**config.mk**
```make
export PLATFORM = asap7
export DESIGN_NAME = sifive_insight_tl_prot_echo_tracker
export DESIGN_NICKNAME = d
export VERILOG_FILES = /design/src/rtl/sifive_insight_tl_prot_pkg.sv /design/src/rtl/sifive_insight_tl_source_table.sv /design/src/rtl/sifive_insight_tl_prot_echo_tracker.sv
export SDC_FILE = /design/constraint.sdc
export NUM_CORES = 1
export LEC_CHECK = 0
export ABC_CLOCK_PERIOD_IN_PS = 570
export BUFFER_PORTS_ARGS = -buffer_cell BUFx4_ASAP7_75t_R
export CAP_MARGIN = 20
export CORE_ASPECT_RATIO = 0.6
export CORE_UTILIZATION = 35
export CORNER = BC
export CTS_CLUSTER_DIAMETER = 10
export DETAILED_ROUTE_END_ITERATION = 16
export HOLD_SLACK_MARGIN = 10.0
export PLACE_DENSITY_LB_ADDON = 0.05
export SLEW_MARGIN = 20
export SYNTH_ARGS = -nofsm -noshare
export SYNTH_HDL_FRONTEND = slang
export SYNTH_SLANG_ARGS = --single-unit
```
**constraint.sdc**
```tcl
# times in ps, capacitances in fF
create_clock -name clock -period 570 [get_ports clock]
set_input_delay 57 -clock clock [delete_from_list [all_inputs] [get_ports clock]]
set_output_delay 57 -clock clock [all_outputs]
set_load 2 [all_outputs]
```
**src/rtl/sifive_insight_tl_prot_pkg.sv**
```systemverilog
// Shared types for the TileLink prot-echo tracker: prot field layout and
// per-source table entry.
package sifive_insight_tl_prot_pkg;

    localparam int PROT_W     = 7;
    localparam int BUFFERABLE = 0;
    localparam int MODIFIABLE = 1;
    localparam int READALLOC  = 2;
    localparam int WRITEALLOC = 3;
    localparam int PRIVILEGED = 4;
    localparam int SECURE     = 5;
    localparam int FETCH      = 6;

    typedef struct packed {
        logic fetch;
        logic secure;
        logic privileged;
        logic writealloc;
        logic readalloc;
        logic modifiable;
        logic bufferable;
    } prot_echo_t;

    typedef struct packed {
        logic       vld;
        prot_echo_t prot;
    } entry_t;

endpackage

```
**src/rtl/sifive_insight_tl_source_table.sv**
```systemverilog
// Source-indexed table of outstanding requests: one allocate port, one retire
// port, combinational read of both the allocating and the retiring entry.
import sifive_insight_tl_prot_pkg::*;

module sifive_insight_tl_source_table #(
    parameter int SOURCE_W = 2
) (
    input  logic                clock,
    input  logic                reset,
    input  logic                alloc_en,
    input  logic [SOURCE_W-1:0] alloc_idx,
    input  prot_echo_t          alloc_prot,
    input  logic                ret_en,
    input  logic [SOURCE_W-1:0] ret_idx,
    output logic                alloc_vld,
    output entry_t              ret_entry
);
    localparam int DEPTH = 2 ** SOURCE_W;

    logic       [DEPTH-1:0] vld_q, vld_d;
    prot_echo_t             prot_q [DEPTH];
    prot_echo_t             prot_d [DEPTH];

    assign alloc_vld      = vld_q[alloc_idx];
    assign ret_entry.vld  = vld_q[ret_idx];
    assign ret_entry.prot = prot_q[ret_idx];

    // Retire clears first so a same-cycle allocate to the same source wins.
    always_comb begin
        vld_d  = vld_q;
        prot_d = prot_q;
        if (ret_en)
            vld_d[ret_idx] = 1'b0;
        if (alloc_en) begin
            vld_d[alloc_idx]  = 1'b1;
            prot_d[alloc_idx] = alloc_prot;
        end
    end

    always_ff @(posedge clock) begin
        if (reset) vld_q <= '0;
        else       vld_q <= vld_d;
    end

    always_ff @(posedge clock) begin
        prot_q <= prot_d;
    end

endmodule

```
**src/rtl/sifive_insight_tl_prot_echo_tracker.sv**
```systemverilog
// Records A-channel prot echo per source and replays it, registered, when the
// matching D response completes; flags duplicate sources and orphan responses.
import sifive_insight_tl_prot_pkg::*;

module sifive_insight_tl_prot_echo_tracker #(
    parameter int SOURCE_W = 2,
    parameter int PROT_W   = 7,
    parameter int CNT_W    = SOURCE_W + 1
) (
    input  logic                clock,
    input  logic                reset,
    input  logic                a_valid,
    input  logic                a_ready,
    input  logic [SOURCE_W-1:0] a_source,
    input  logic [PROT_W-1:0]   a_prot,
    input  logic                d_valid,
    input  logic                d_ready,
    input  logic [SOURCE_W-1:0] d_source,
    input  logic                d_last,
    output logic                trace_valid,
    output logic [SOURCE_W-1:0] trace_source,
    output logic [PROT_W-1:0]   trace_prot,
    output logic                err_dup_source,
    output logic                err_orphan_d,
    output logic [CNT_W-1:0]    outstanding
);
    logic   a_fire, d_ret, same_src, ret_hit, alloc_vld;
    logic   alloc_new, retire_valid;
    entry_t ret_entry;

    logic                trace_valid_q, trace_valid_d;
    logic [SOURCE_W-1:0] trace_source_q, trace_source_d;
    logic [PROT_W-1:0]   trace_prot_q, trace_prot_d;
    logic                err_dup_source_q, err_dup_source_d;
    logic                err_orphan_d_q, err_orphan_d_d;
    logic [CNT_W-1:0]    outstanding_q, outstanding_d;

    assign a_fire   = a_valid & a_ready;
    assign d_ret    = d_valid & d_ready & d_last;
    assign same_src = (a_source == d_source);

    sifive_insight_tl_source_table #(.SOURCE_W(SOURCE_W)) u_table (
        .clock      (clock),
        .reset      (reset),
        .alloc_en   (a_fire),
        .alloc_idx  (a_source),
        .alloc_prot (prot_echo_t'(a_prot)),
        .ret_en     (d_ret),
        .ret_idx    (d_source),
        .alloc_vld  (alloc_vld),
        .ret_entry  (ret_entry)
    );

    // A same-source retire+allocate on a valid entry hands the slot straight
    // over, so neither side moves the counter.
    always_comb begin
        ret_hit          = d_ret & ret_entry.vld;
        alloc_new        = a_fire & ~alloc_vld;
        retire_valid     = ret_hit & ~(a_fire & same_src);
        outstanding_d    = outstanding_q + CNT_W'(alloc_new) - CNT_W'(retire_valid);
        err_dup_source_d = a_fire & alloc_vld & ~(d_ret & same_src);
        err_orphan_d_d   = d_ret & ~ret_entry.vld;
        trace_valid_d    = ret_hit;
        trace_source_d   = ret_hit ? d_source : trace_source_q;
        trace_prot_d     = ret_hit ? PROT_W'(ret_entry.prot) : trace_prot_q;
    end

    always_ff @(posedge clock) begin
        if (reset) begin
            trace_valid_q    <= 1'b0;
            trace_source_q   <= '0;
            trace_prot_q     <= '0;
            err_dup_source_q <= 1'b0;
            err_orphan_d_q   <= 1'b0;
            outstanding_q    <= '0;
        end else begin
            trace_valid_q    <= trace_valid_d;
            trace_source_q   <= trace_source_d;
            trace_prot_q     <= trace_prot_d;
            err_dup_source_q <= err_dup_source_d;
            err_orphan_d_q   <= err_orphan_d_d;
            outstanding_q    <= outstanding_d;
        end
    end

    assign trace_valid    = trace_valid_q;
    assign trace_source   = trace_source_q;
    assign trace_prot     = trace_prot_q;
    assign err_dup_source = err_dup_source_q;
    assign err_orphan_d   = err_orphan_d_q;
    assign outstanding    = outstanding_q;

endmodule

```
==> results of run 1 <==
-- cell type report --
| type | count | area share, % |
|---|---|---|
| flip-flops and latches | 47 | 35.7 |
| clock buffers | 8 | 2.32 |
| inverters | 38 | 4.40 |
| repair buffers | 32 | 8.50 |
| multi-input cells | 167 | 44.8 |
| well taps | 56 | 4.25 |
-- worst max-delay path: stages --
cell and delay (ps):
BUFx4 30, NAND2x1 22, OA211x2 27, OAI21x1 29, AND2x2 28, OR4x1 30, FAx1 19, XNOR2x2 28
XNOR2x2 20, AND2x2 14
-- report_power, final --
group	switching, W	leakage [nW]	internal (W)
registers	0.0000128	7.47	0.000152
clock network	0.0000403	0.696	0.0000374
logic	0.0000313	15.2	0.0000386
total	0.0000843	23.3	0.000228
-- metal layers --
layer | vias up | track usage (%)
M6 | 0 | 0
M1 | 959 | -
M2 | 1281 | 15.9
M4 | 27 | 2.46
M3 | 87 | 10.1
M7 | - | 0
M5 | 0 | 1.66
-- cell usage in the layout (no fill, tap or decap), drive strengths merged, types with 3 or more instances in the layout --
cell     n
AND2    11
AND3     7
AND4    12
AO21    31
AOI21    4
BUF     40
DFFHQN  47
INV     38
NAND2   20
NOR2    23
OA21     5
OA211   25
OR3      8
OR4      3
XNOR2    4
-- cell usage after synthesis (4+ instances only) --
cell type / number
AND3x1: 7
AND2x2: 11
OA211x2: 25
AO21x1: 31
BUFx2: 12
NAND2x1: 19
XNOR2x2: 4
NOR2x1: 23
AND4x1: 12
INVx1: 36
OA21x2: 5
DFFHQNx1: 47
OR3x1: 8
AOI21x1: 4
-- logic make-up after synthesis --
family,Yosys count,synth area share [%]
AND/OR/NAND/NOR,87,23.5
AO/OA/AOI/OAI,75,24.4
buffers and inverters,56,9.55
flip-flops,47,40.1
adder cells (fa/ha/maj),1,0.597
XOR/XNOR,4,1.88
-- sequential cells by signal (all words and copies together) (netlist names) --
register,cells
err_dup_source,1
u_table.prot_q,28
trace_source,2
outstanding,3
trace_valid,1
u_table.vld_q,4
trace_prot,7
err_orphan_d,1
-- metrics by stage --
stage / total power [W] / util (%) / std cells / area [um2]
floorplan: 0.000227 / - / 270 / 34.2
global placement: 0.000240 / 39.1 / 340 / 37.5
detailed placement: 0.000240 / 39.1 / 340 / 37.5
CTS: 0.000314 / 40.0 / 348 / 38.4
global route: 0.000323 / 40.0 / 348 / 38.4
finish: 0.000313 / 40.0 / 348 / 38.4
-- final timing paths --
kind / cells past startpoint / slack (ps) / end / startpoint
max: 10 / 292 / outstanding[2] / d_source[0]
min: 2 / 26 / u_table.vld_q[0] / reset
max reg2reg: 9 / 303 / outstanding[2] / u_table.vld_q[1]
min reg2reg: 2 / 45 / u_table.prot_q[22] / u_table.prot_q[22]
==> load_flow_metrics.sql, run 1 <==
INSERT INTO impl_metrics (metric_group, metric, value, unit) VALUES
('status', 'run_status', 'finished, final reports clean', ''),
('layout', 'antenna_cells_inserted', '0', ''),
('layout', 'multi_input_comb_area', '17.2', 'um2'),
('floorplan', 'number_of_placement_rows', '28', ''),
('routing', 'first_iter_violations', '74', ''),
('clock_tree', 'clock_tree.buffer_depth', '2', ''),
('global_routing', 'grt_pass1_vias', '2100', ''),
('layout', 'area_growth', '12.3', '%'),
('placement', 'routability_driven_placement_congestion_ratio', '0.519', ''),
('placement', 'dp_hpwl', '484', 'um'),
('power_and_ir_drop', 'peakVddDrop', '1610', 'uV'),
('routing', 'drt-total-wl', '671', 'um'),
('timing', 'fin_crit_sh', '48.8', '%'),
('synth', 'syn_area', '34.2', 'um2'),
('clock_tree', 'cts_root_buf', 'BUFx4', ''),
('timing', 'worst_clock_skew', '2.20', 'ps'),
('routing', 'm3_wirelength_from_detailed_routing', '268', 'um'),
('placement', 'pre_cts_ws', '242', 'ps'),
('timing', 'timing.final.hold_violations', '0', ''),
('global_routing', 'grt_first_pass_wirelength', '1.05', 'mm'),
('global_routing', 'grt_start_max_net_pins', '39', ''),
('floorplan', 'core_area', '95.9', 'um2'),
('power_and_ir_drop', 'power.density_cell_area', '8140', 'nW/um2'),
('floorplan', 'top_level_ports', '33', ''),
('synth', 'synth_top_cell_area_share', '40.1', '%'),
('timing', 'fmaxAchievable', '3600', 'MHz'),
('timing', 'rsz_0062_raised_after_global_routing', 'false', ''),
('synth', 'async_reset_ff_share', '0', '%'),
('clock_tree', 'clock_tree.htree_level_count', '2', ''),
('timing', 'setup_viol', '0', ''),
('floorplan', 'die_height', '9.66', 'um'),
('placement', 'placement.io_buffers', '32', ''),
('critical_path', 'sort_of_element_at_the_end_of_the_critical_path', 'register', ''),
('critical_path', 'cp_data_required_time', '606', 'ps'),
('routing', 'detail_route.drc_violations', '0', ''),
('routing', 'antenna_violating_nets_post_route', '0', ''),
('routing', 'top_signal_layer_used', 'M5', ''),
('layout', 'number_of_fillers_in_the_final_layout', '481', ''),
('clock_tree', 'post_cts.resized_instances', '0', ''),
('hold_path', 'hold_class', 'in2reg', ''),
('routing', 'drt_first_pass_iters', '3', ''),
('clock_tree', 'clk_pin_slew_worst_paths', '19', 'ps'),
('timing', 'worst-slew-pin-transition', '105', 'ps'),
('layout', 'seqCellArea', '13.7', 'um2'),
('timing', 'slew-limit-headroom', '67.1', '%'),
('clock_tree', 'cts_sinks', '47', ''),
('synth', 'synthTopCellsByArea', 'DFFHQNx1 40%, OA211x2 8.5%, AO21x1 7.9%', ''),
('layout', 'post_layout_net_count', '310', ''),
('routing', 'wl_m2', '337', 'um'),
('floorplan', 'dieWidth', '14.8', 'um'),
('synth', 'syn-num-nets', '289', ''),
('synth', 'synthFlopType', 'DFFHQNx1', ''),
('floorplan', 'dieArea', '142', 'um2'),
('routing', 'viasPerCell', '6.76', ''),
('synth', 'synth_top_cell_by_area', 'DFFHQNx1', ''),
('layout', 'drive_above_1_share', '31.2', '%'),
('synth', 'post_synth_inst_count', '270', ''),
('timing', 'min_period', '278', 'ps'),
('clock_tree', 'numCtsBuffers', '5', ''),
('routing', 'num_vias', '2354', ''),
('routing', 'wl_per_cell', '1.93', 'um'),
('critical_path', 'worstPathArrival', '314', 'ps'),
('synth', 'ys_types', '30', ''),
('clock_tree', 'post_cts_setup_buffer_count', '0', ''),
('floorplan', 'start_util', '35.6', '%'),
('job', 'maxCapViolations', '0', ''),
('critical_path', 'crit_type', 'in2reg', ''),
('global_routing', 'groute.usage.overall', '6.13', '%'),
('critical_path', 'path_max_fanout', '38', ''),
('timing', 'maxSlewViolCount', '0', ''),
('synth', 'synth-warning-count', '1', ''),
('critical_path', 'setup.worst_path.start_class', 'primary input', ''),
('synth', 'per_instance_average_area_after_synthesis', '0.127', 'um2'),
('timing', 'setup-tns-final', '0', 'ps'),
('clock_tree', 'clock_tree_from_tritoncts', 'done', ''),
('synth', 'postSynthRegisterBits', '47', ''),
('clock_tree', 'cts-hold-fix-buffers', '0', ''),
('synth', 'seq_area_frac_synth', '40.1', '%'),
('clock_tree', 'worstSkewPairLatency', '43', 'ps'),
('routing', 'm4WireLength', '46', 'um'),
('timing', 'worst_hold_slack', '25.5', 'ps'),
('timing', 'final_critical_path_setup_slack', '292', 'ps'),
('power_and_ir_drop', 'leakagePower', '23.3', 'nW'),
('global_routing', 'grt_overflow', '0', '');
(Power assumes the default switching activity.)
==> run 2, diff against run 1 <==
--- a/config.mk
+++ b/config.mk
@@ -5,7 +5,7 @@
 export SDC_FILE = /design/constraint.sdc
 export NUM_CORES = 1
 export LEC_CHECK = 0
-export ABC_CLOCK_PERIOD_IN_PS = 570
+export ABC_CLOCK_PERIOD_IN_PS = 230
 export BUFFER_PORTS_ARGS = -buffer_cell BUFx4_ASAP7_75t_R
 export CAP_MARGIN = 20
 export CORE_ASPECT_RATIO = 0.6
==> constraint.sdc (replaced) <==
# times in ps, capacitances in fF
create_clock -name clock -period 230 [get_ports clock]
set_input_delay 23 -clock clock [delete_from_list [all_inputs] [get_ports clock]]
set_output_delay 23 -clock clock [all_outputs]
set_load 2 [all_outputs]
==> run 2 against run 1 <==
Compared with the run above:
- core utilization is 5.4 points higher
- non-clock buffer count is 55 higher
- combinational power grew to 2.9 times the previous value
- critical path type is now reg2reg
- register-to-register slack worse by 310 ps
- via count is 11% higher
- sequential share of layout area is 4.2 points lower
- worst setup slack worse by 300 ps
- the run now ends with setup timing unresolved
- count of clock-buffer cells in the layout stayed put
- clock power grew to 3.2 times the previous value
==> load_flow_metrics.sql, run 2 (synthesis gave the netlist of run 1 again) <==
INSERT INTO impl_metrics (metric_group, metric, value, unit) VALUES
('routing', 'first_iter_violations', '57', ''),
('critical_path', 'critical-path-slowest-cell', 'DFFHQNx1', ''),
('layout', 'stdcell_count', '403', ''),
('clock_tree', 'cts_root_buf', 'BUFx4', ''),
('job', 'maxCapViolations', '0', ''),
('critical_path', 'setup.worst_path.start_class', 'register', ''),
('critical_path', 'worstReg2RegEnd', 'outstanding[2]', ''),
('power_and_ir_drop', 'peakVddDrop', '4330', 'uV'),
('routing', 'viasPerCell', '6.49', ''),
('status', 'run_status', 'finished with violations', ''),
('placement', 'dpl-instance-area', '40.9', 'um2'),
('critical_path', 'path_max_fanout', '3', ''),
('layout', 'seqCellArea', '13.7', 'um2'),
('critical_path', 'rrSetupSlack', '-7', 'ps'),
('layout', 'layout.cells.most_common', 'DFFHQNx1', ''),
('routing', 'antenna_violating_nets_post_route', '0', ''),
('power_and_ir_drop', 'leakagePower', '28.3', 'nW'),
('placement', 'dp_hpwl', '549', 'um'),
('hold_path', 'hold_class', 'in2reg', ''),
('clock_tree', 'numCtsBuffers', '5', ''),
('clock_tree', 'worstSkewPairLatency', '43', 'ps'),
('timing', 'setup-tns-final', '-7.37', 'ps'),
('global_routing', 'grt_pass1_vias', '2317', ''),
('timing', 'worst_hold_slack', '12.5', 'ps'),
('placement', 'pre_cts_ws', '-11.4', 'ps'),
('layout', 'stdcell_area', '43.6', 'um2'),
('hold_path', 'worst_hold_path.endpoint', 'err_orphan_d', ''),
('floorplan', 'die_height', '9.66', 'um'),
('timing', 'setup_viol', '1', ''),
('layout', 'largest_register', 'u_table.prot_q', ''),
('timing', 'timing.final.hold_violations', '0', ''),
('critical_path', 'crit_chain', 'NAND2x2 -> OA211x2 -> AO21x1 -> AND4x1 -> OR4x1 -> FAx1 -> XNOR2x2 -> XNOR2x2 -> AND2x2', ''),
('floorplan', 'top_level_ports', '33', ''),
('timing', 'maxSlewViolCount', '0', ''),
('timing', 'rsz_0062_raised_after_global_routing', 'true', ''),
('hold_path', 'hp-start', 'reset', ''),
('routing', 'drt-total-wl', '753', 'um'),
('timing', 'min_period', '237', 'ps'),
('routing', 'wl_per_cell', '1.87', 'um'),
('layout', 'layout.cells.most_common_list', '47 x DFFHQNx1, 37 x BUFx4, 36 x INVx1', ''),
('timing', 'fin_crit_sh', '103', '%'),
('power_and_ir_drop', 'power.density_cell_area', '19700', 'nW/um2'),
('critical_path', 'cp_data_required_time', '267', 'ps'),
('clock_tree', 'clock_tree.buffer_depth', '2', ''),
('routing', 'detail_route.drc_violations', '0', ''),
('critical_path', 'crit_type', 'reg2reg', ''),
('floorplan', 'number_of_placement_rows', '28', ''),
('critical_path', 'sort_of_element_at_the_end_of_the_critical_path', 'register', ''),
('critical_path', 'worstPathArrival', '274', 'ps'),
('global_routing', 'groute.usage.overall', '6.83', '%'),
('timing', 'worst-slew-pin-transition', '76.2', 'ps'),
('clock_tree', 'cts_sinks', '47', ''),
('timing', 'slew-limit-headroom', '76.2', '%'),
('layout', 'drive_above_1_share', '42.1', '%'),
('clock_tree', 'clock_tree_from_tritoncts', 'done', ''),
('timing', 'worst_clock_skew', '2.20', 'ps'),
('layout', 'multi_input_comb_area', '17.3', 'um2'),
('timing', 'fmaxAchievable', '4210', 'MHz'),
('critical_path', 'timing.rr.start', 'u_table.vld_q[3]', ''),
('placement', 'routability_driven_placement_congestion_ratio', '0.533', ''),
('clock_tree', 'clock_tree.htree_level_count', '2', ''),
('floorplan', 'start_util', '35.6', '%'),
('clock_tree', 'clk_pin_slew_worst_paths', '21', 'ps'),
('floorplan', 'core_area', '95.9', 'um2'),
('routing', 'drt_first_pass_iters', '4', ''),
('critical_path', 'worst_path_most_repeated_cell', 'XNOR2x2', ''),
('global_routing', 'grt_overflow', '0', ''),
('global_routing', 'grt_start_max_net_pins', '30', ''),
('layout', 'area_growth', '27.4', '%'),
('critical_path', 'crit_path_max_incr_delay', '50', 'ps'),
('floorplan', 'dieWidth', '14.8', 'um'),
('layout', 'post_layout_net_count', '365', ''),
('critical_path', 'rr_worst_depth', '9', ''),
('hold_path', 'worstHoldPathCells', '4', ''),
('placement', 'placement.io_buffers', '32', ''),
('layout', 'largest_register_ffs', '28', ''),
('placement', 'dp.cells', '377', ''),
('status', 'failing_checks', 'setup timing', ''),
('layout', 'number_of_fillers_in_the_final_layout', '518', ''),
('routing', 'num_vias', '2614', ''),
('floorplan', 'dieArea', '142', 'um2'),
('timing', 'final_critical_path_setup_slack', '-7.37', 'ps'),
('global_routing', 'grt_first_pass_wirelength', '1.17', 'mm'),
('layout', 'antenna_cells_inserted', '0', '');
-- run 2: routing by layer --
layer  up-vias  GRT usage, %  wire length [um]
M7           -             0                 0
M5           0          1.82                20
M3         123          10.8               297
M2        1396          18.3               374
M4          26          2.63                60
M6           0             0                 0
M1        1069             -                 -
-- run 2: critical path, delay by kind of cell, from the launching register on --
| family | cells | cell delay (ps) |
|---|---|---|
| compound gates | 2 | 47 |
| xor+xnor | 2 | 48 |
| fa+ha+maj | 1 | 19 |
| flops | 1 | 50 |
| simple gates | 4 | 66 |
-- run 2: worst max path at each step --
stage,to,slack (ps),startpoint,cells past startpoint
after floorplan,outstanding[2],-24,u_table.vld_q[1],10
after global placement,outstanding[2],-11,d_source[0],10
after detailed placement,outstanding[2],-11,u_table.vld_q[3],9
after CTS,outstanding[2],-7,u_table.vld_q[1],9
after global routing,outstanding[2],-12,u_table.vld_q[3],9
final,outstanding[2],-7,u_table.vld_q[3],9
-- run 2: final cells by class --
type | instances | share of cell area (%)
multi-input cells | 167 | 39.7
repair buffers | 87 | 18.4
flip-flops and latches | 47 | 31.5
inverters | 38 | 3.88
clock buffers | 8 | 2.88
well taps | 56 | 3.75
-- run 2: what timing repair did --
item | CTS | global route
setup buffers | 0 | 1
hold buffers | 13 | 4
hold endpoints to repair | 32 | 10
resized for setup | 1 | 0
pin swaps | 1 | 0
setup endpoints to repair | 1 | 1
-- run 2: power breakdown --
| group | switching, W | internal [W] | leakage [nW] |
|---|---|---|---|
| logic | 0.0000839 | 0.000116 | 19.7 |
| registers | 0.0000300 | 0.000377 | 7.47 |
| clock network | 0.000106 | 0.000145 | 1.11 |
| total | 0.000220 | 0.000638 | 28.3 |
-- run 2: metrics by stage --
step | power, W | utilization (%)
global placement | 0.000612 | 42.7
global route | 0.000883 | 45.4
finish | 0.000858 | 45.4
floorplan | 0.000562 | -
detailed placement | 0.000612 | 42.7
CTS | 0.000862 | 45.0
==> run 3, diff against run 2 <==
--- a/config.mk
+++ b/config.mk
@@ -5,7 +5,7 @@
 export SDC_FILE = /design/constraint.sdc
 export NUM_CORES = 1
 export LEC_CHECK = 0
-export ABC_CLOCK_PERIOD_IN_PS = 230
+export ABC_CLOCK_PERIOD_IN_PS = 280
 export BUFFER_PORTS_ARGS = -buffer_cell BUFx4_ASAP7_75t_R
 export CAP_MARGIN = 20
 export CORE_ASPECT_RATIO = 0.6
@@ -13,6 +13,7 @@
 export CORNER = BC
 export CTS_CLUSTER_DIAMETER = 10
 export DETAILED_ROUTE_END_ITERATION = 16
+export GPL_ROUTABILITY_DRIVEN = 1
 export HOLD_SLACK_MARGIN = 10.0
 export PLACE_DENSITY_LB_ADDON = 0.05
 export SLEW_MARGIN = 20
==> constraint.sdc (replaced) <==
# times in ps, capacitances in fF
create_clock -name clock -period 280 [get_ports clock]
set_input_delay 28 -clock clock [delete_from_list [all_inputs] [get_ports clock]]
set_output_delay 28 -clock clock [all_outputs]
set_load 2 [all_outputs]
==> run 3 against run 2 <==
Compared with the run above:
- the run now ends clean
- final cell count fell by 9.9%
- count of clock-buffer cells in the layout fell by 1
- global-route usage fell by 0.25 points
- register-to-register slack improved by 42 ps
- non-clock buffer count fell by 40
- core utilization fell by 4.1 points
- highest routed layer unchanged
==> load_flow_metrics.sql, run 3 (synthesis gave the netlist of run 1 again) <==
INSERT INTO impl_metrics (metric_group, metric, value, unit) VALUES
('status', 'run_status', 'finished, final reports clean', ''),
('clock_tree', 'clock_tree.htree_level_count', '2', ''),
('routing', 'num_vias', '2425', ''),
('layout', 'layout.cells.most_common', 'DFFHQNx1', ''),
('timing', 'timing.final.hold_violations', '0', ''),
('critical_path', 'worstReg2RegEnd', 'outstanding[2]', ''),
('clock_tree', 'clk_pin_slew_worst_paths', '21', 'ps'),
('clock_tree', 'post_cts_setup_buffer_count', '0', ''),
('critical_path', 'timing.rr.start', 'u_table.vld_q[3]', ''),
('critical_path', 'critical-path-slowest-cell', 'DFFHQNx1', ''),
('layout', 'post_layout_net_count', '325', ''),
('critical_path', 'crit_type', 'reg2reg', ''),
('critical_path', 'crit_path_end', 'outstanding[2]', ''),
('critical_path', 'crit_cells', '9', ''),
('layout', 'largest_register', 'u_table.prot_q', ''),
('routing', 'viasPerCell', '6.68', ''),
('global_routing', 'grt_first_pass_wirelength', '1.12', 'mm'),
('global_routing', 'grt_start_max_net_pins', '18', ''),
('routing', 'drt-total-wl', '715', 'um'),
('layout', 'number_of_fillers_in_the_final_layout', '496', ''),
('critical_path', 'rrSetupSlack', '35', 'ps'),
('critical_path', 'rr_worst_depth', '9', ''),
('global_routing', 'm2_usage', '17.3', '%'),
('hold_path', 'hold_class', 'in2reg', ''),
('placement', 'dpl-instance-area', '38.0', 'um2'),
('placement', 'placement.io_buffers', '32', ''),
('clock_tree', 'post_cts.resized_instances', '0', ''),
('floorplan', 'number_of_placement_rows', '28', ''),
('layout', 'antenna_cells_inserted', '0', ''),
('timing', 'worst-slew-pin-transition', '104', 'ps'),
('routing', 'antenna_violating_nets_post_route', '0', ''),
('routing', 'detail_route.drc_violations', '0', ''),
('timing', 'slew-limit-headroom', '67.6', '%'),
('power_and_ir_drop', 'power.density_cell_area', '16300', 'nW/um2'),
('timing', 'min_period', '245', 'ps'),
('clock_tree', 'cts_sinks', '47', ''),
('global_routing', 'grtUsagem4', '2.80', '%'),
('timing', 'setup-tns-final', '0', 'ps'),
('routing', 'first_iter_violations', '75', ''),
('critical_path', 'sort_of_element_at_the_end_of_the_critical_path', 'register', ''),
('floorplan', 'core_area', '95.9', 'um2'),
('global_routing', 'grt.m3_usage', '10.4', '%'),
('critical_path', 'crit_chain', 'AND2x2 -> AO211x2 -> AND2x2 -> AND4x1 -> OR4x1 -> FAx1 -> XNOR2x2 -> XNOR2x2 -> AND2x2', ''),
('critical_path', 'setup.worst_path.start_class', 'register', ''),
('routing', 'wl_per_cell', '1.97', 'um'),
('global_routing', 'grt_overflow', '0', ''),
('timing', 'worst_clock_skew', '2.62', 'ps'),
('critical_path', 'worst_path_most_repeated_cell', 'AND2x2', ''),
('clock_tree', 'clock_tree.buffer_depth', '2', ''),
('critical_path', 'crit_path_max_incr_delay', '50', 'ps'),
('layout', 'stdcell_area', '39.6', 'um2'),
('routing', 'drt_first_pass_iters', '2', ''),
('placement', 'dp_hpwl', '505', 'um'),
('clock_tree', 'cts_root_buf', 'BUFx4', ''),
('critical_path', 'cp-startpoint', 'u_table.vld_q[3]', ''),
('clock_tree', 'numCtsBuffers', '5', ''),
('power_and_ir_drop', 'leakagePower', '24.4', 'nW'),
('placement', 'routability_driven_placement_congestion_ratio', '0.541', ''),
('layout', 'largest_register_ffs', '28', ''),
('floorplan', 'die_height', '9.66', 'um'),
('layout', 'layout.cells.most_common_list', '47 x DFFHQNx1, 37 x BUFx4, 36 x INVx1', ''),
('critical_path', 'critical_path.n_buffers_inverters', '0', ''),
('floorplan', 'top_level_ports', '33', ''),
('job', 'maxCapViolations', '0', ''),
('layout', 'area_growth', '15.9', '%'),
('power_and_ir_drop', 'peakVddDrop', '2740', 'uV'),
('timing', 'fmaxAchievable', '4080', 'MHz'),
('critical_path', 'cp_data_required_time', '318', 'ps'),
('global_routing', 'groute.usage.overall', '6.58', '%'),
('layout', 'drive_above_1_share', '34.5', '%'),
('timing', 'setup_viol', '0', ''),
('critical_path', 'worst_path_dominant_cell_family', 'simple AND/OR/NAND/NOR gates', ''),
('clock_tree', 'cts-hold-fix-buffers', '9', ''),
('floorplan', 'dieWidth', '14.8', 'um'),
('timing', 'rsz_0062_raised_after_global_routing', 'false', ''),
('critical_path', 'path_max_fanout', '4', ''),
('floorplan', 'dieArea', '142', 'um2'),
('clock_tree', 'worstSkewPairLatency', '43', 'ps'),
('critical_path', 'worstPathArrival', '283', 'ps'),
('timing', 'maxSlewViolCount', '0', ''),
('floorplan', 'start_util', '35.6', '%'),
('clock_tree', 'clock_tree_from_tritoncts', 'done', ''),
('global_routing', 'grt_pass1_vias', '2206', ''),
('timing', 'fin_crit_sh', '87.6', '%'),
('global_routing', 'top_usage_layer', 'M2', '');
[run 3: cell types whose count changed in the layout (fill, tap and decap cells not counted), sizes merged]
cell and change:
BUF -41, INV +1
[run 3: layout make-up]
cell class	instances	area [um2]	area share, %
inverter	38	1.69	4.27
tap	56	1.63	4.12
clock inverter	1	0.0729	0.184
clock buffer	7	0.860	2.17
multi-input combinational	167	17.2	43.5
timing repair buffer	47	4.45	11.2
sequential	47	13.7	34.6
[run 3: metrics by stage]
step,instances,util [%],hold slack (ps),setup WS (ps),power (W)
CTS,363,41.3,13.7,34.0,0.000651
finish,363,41.3,14.6,34.7,0.000647
detailed placement,346,39.7,43.6,26.0,0.000489
floorplan,270,-,22.7,25.7,0.000461
global placement,346,39.7,43.9,26.2,0.000490
global route,363,41.3,12.6,28.5,0.000669
[run 3: how the worst min path moves through the flow]
| stage | start | to | slack (ps) | cells after the start |
|---|---|---|---|---|
| global placement | reset | u_table.vld_q[0] | 44 | 2 |
| finish | a_prot[6] | u_table.prot_q[6] | 15 | 3 |
| global route | a_prot[2] | u_table.prot_q[9] | 13 | 3 |
| CTS | a_prot[6] | u_table.prot_q[6] | 14 | 3 |
| detailed placement | reset | u_table.vld_q[0] | 44 | 2 |
| floorplan | reset | u_table.vld_q[0] | 23 | 1 |
[run 3: per-layer routing]
metal  part of all wire (%)  up-vias  wire length [um]
M1                        -      989                 -
M2                       51     1306               362
M3                       40      101               283
M4                      7.1       29                51
M5                      2.7        0                19
M6                        0        0                 0
M7                        0        -                 0
[run 3: power by group]
group / internal [W] / switching, W / total [W]
logic: 0.0000818 / 0.0000645 / 0.000146
registers: 0.000310 / 0.0000256 / 0.000336
clock network: 0.0000776 / 0.0000873 / 0.000165
[run 3: worst min-delay path: stages]
cell and delay, ps:
BUFx2 10, BUFx4 18, AO21x1 15
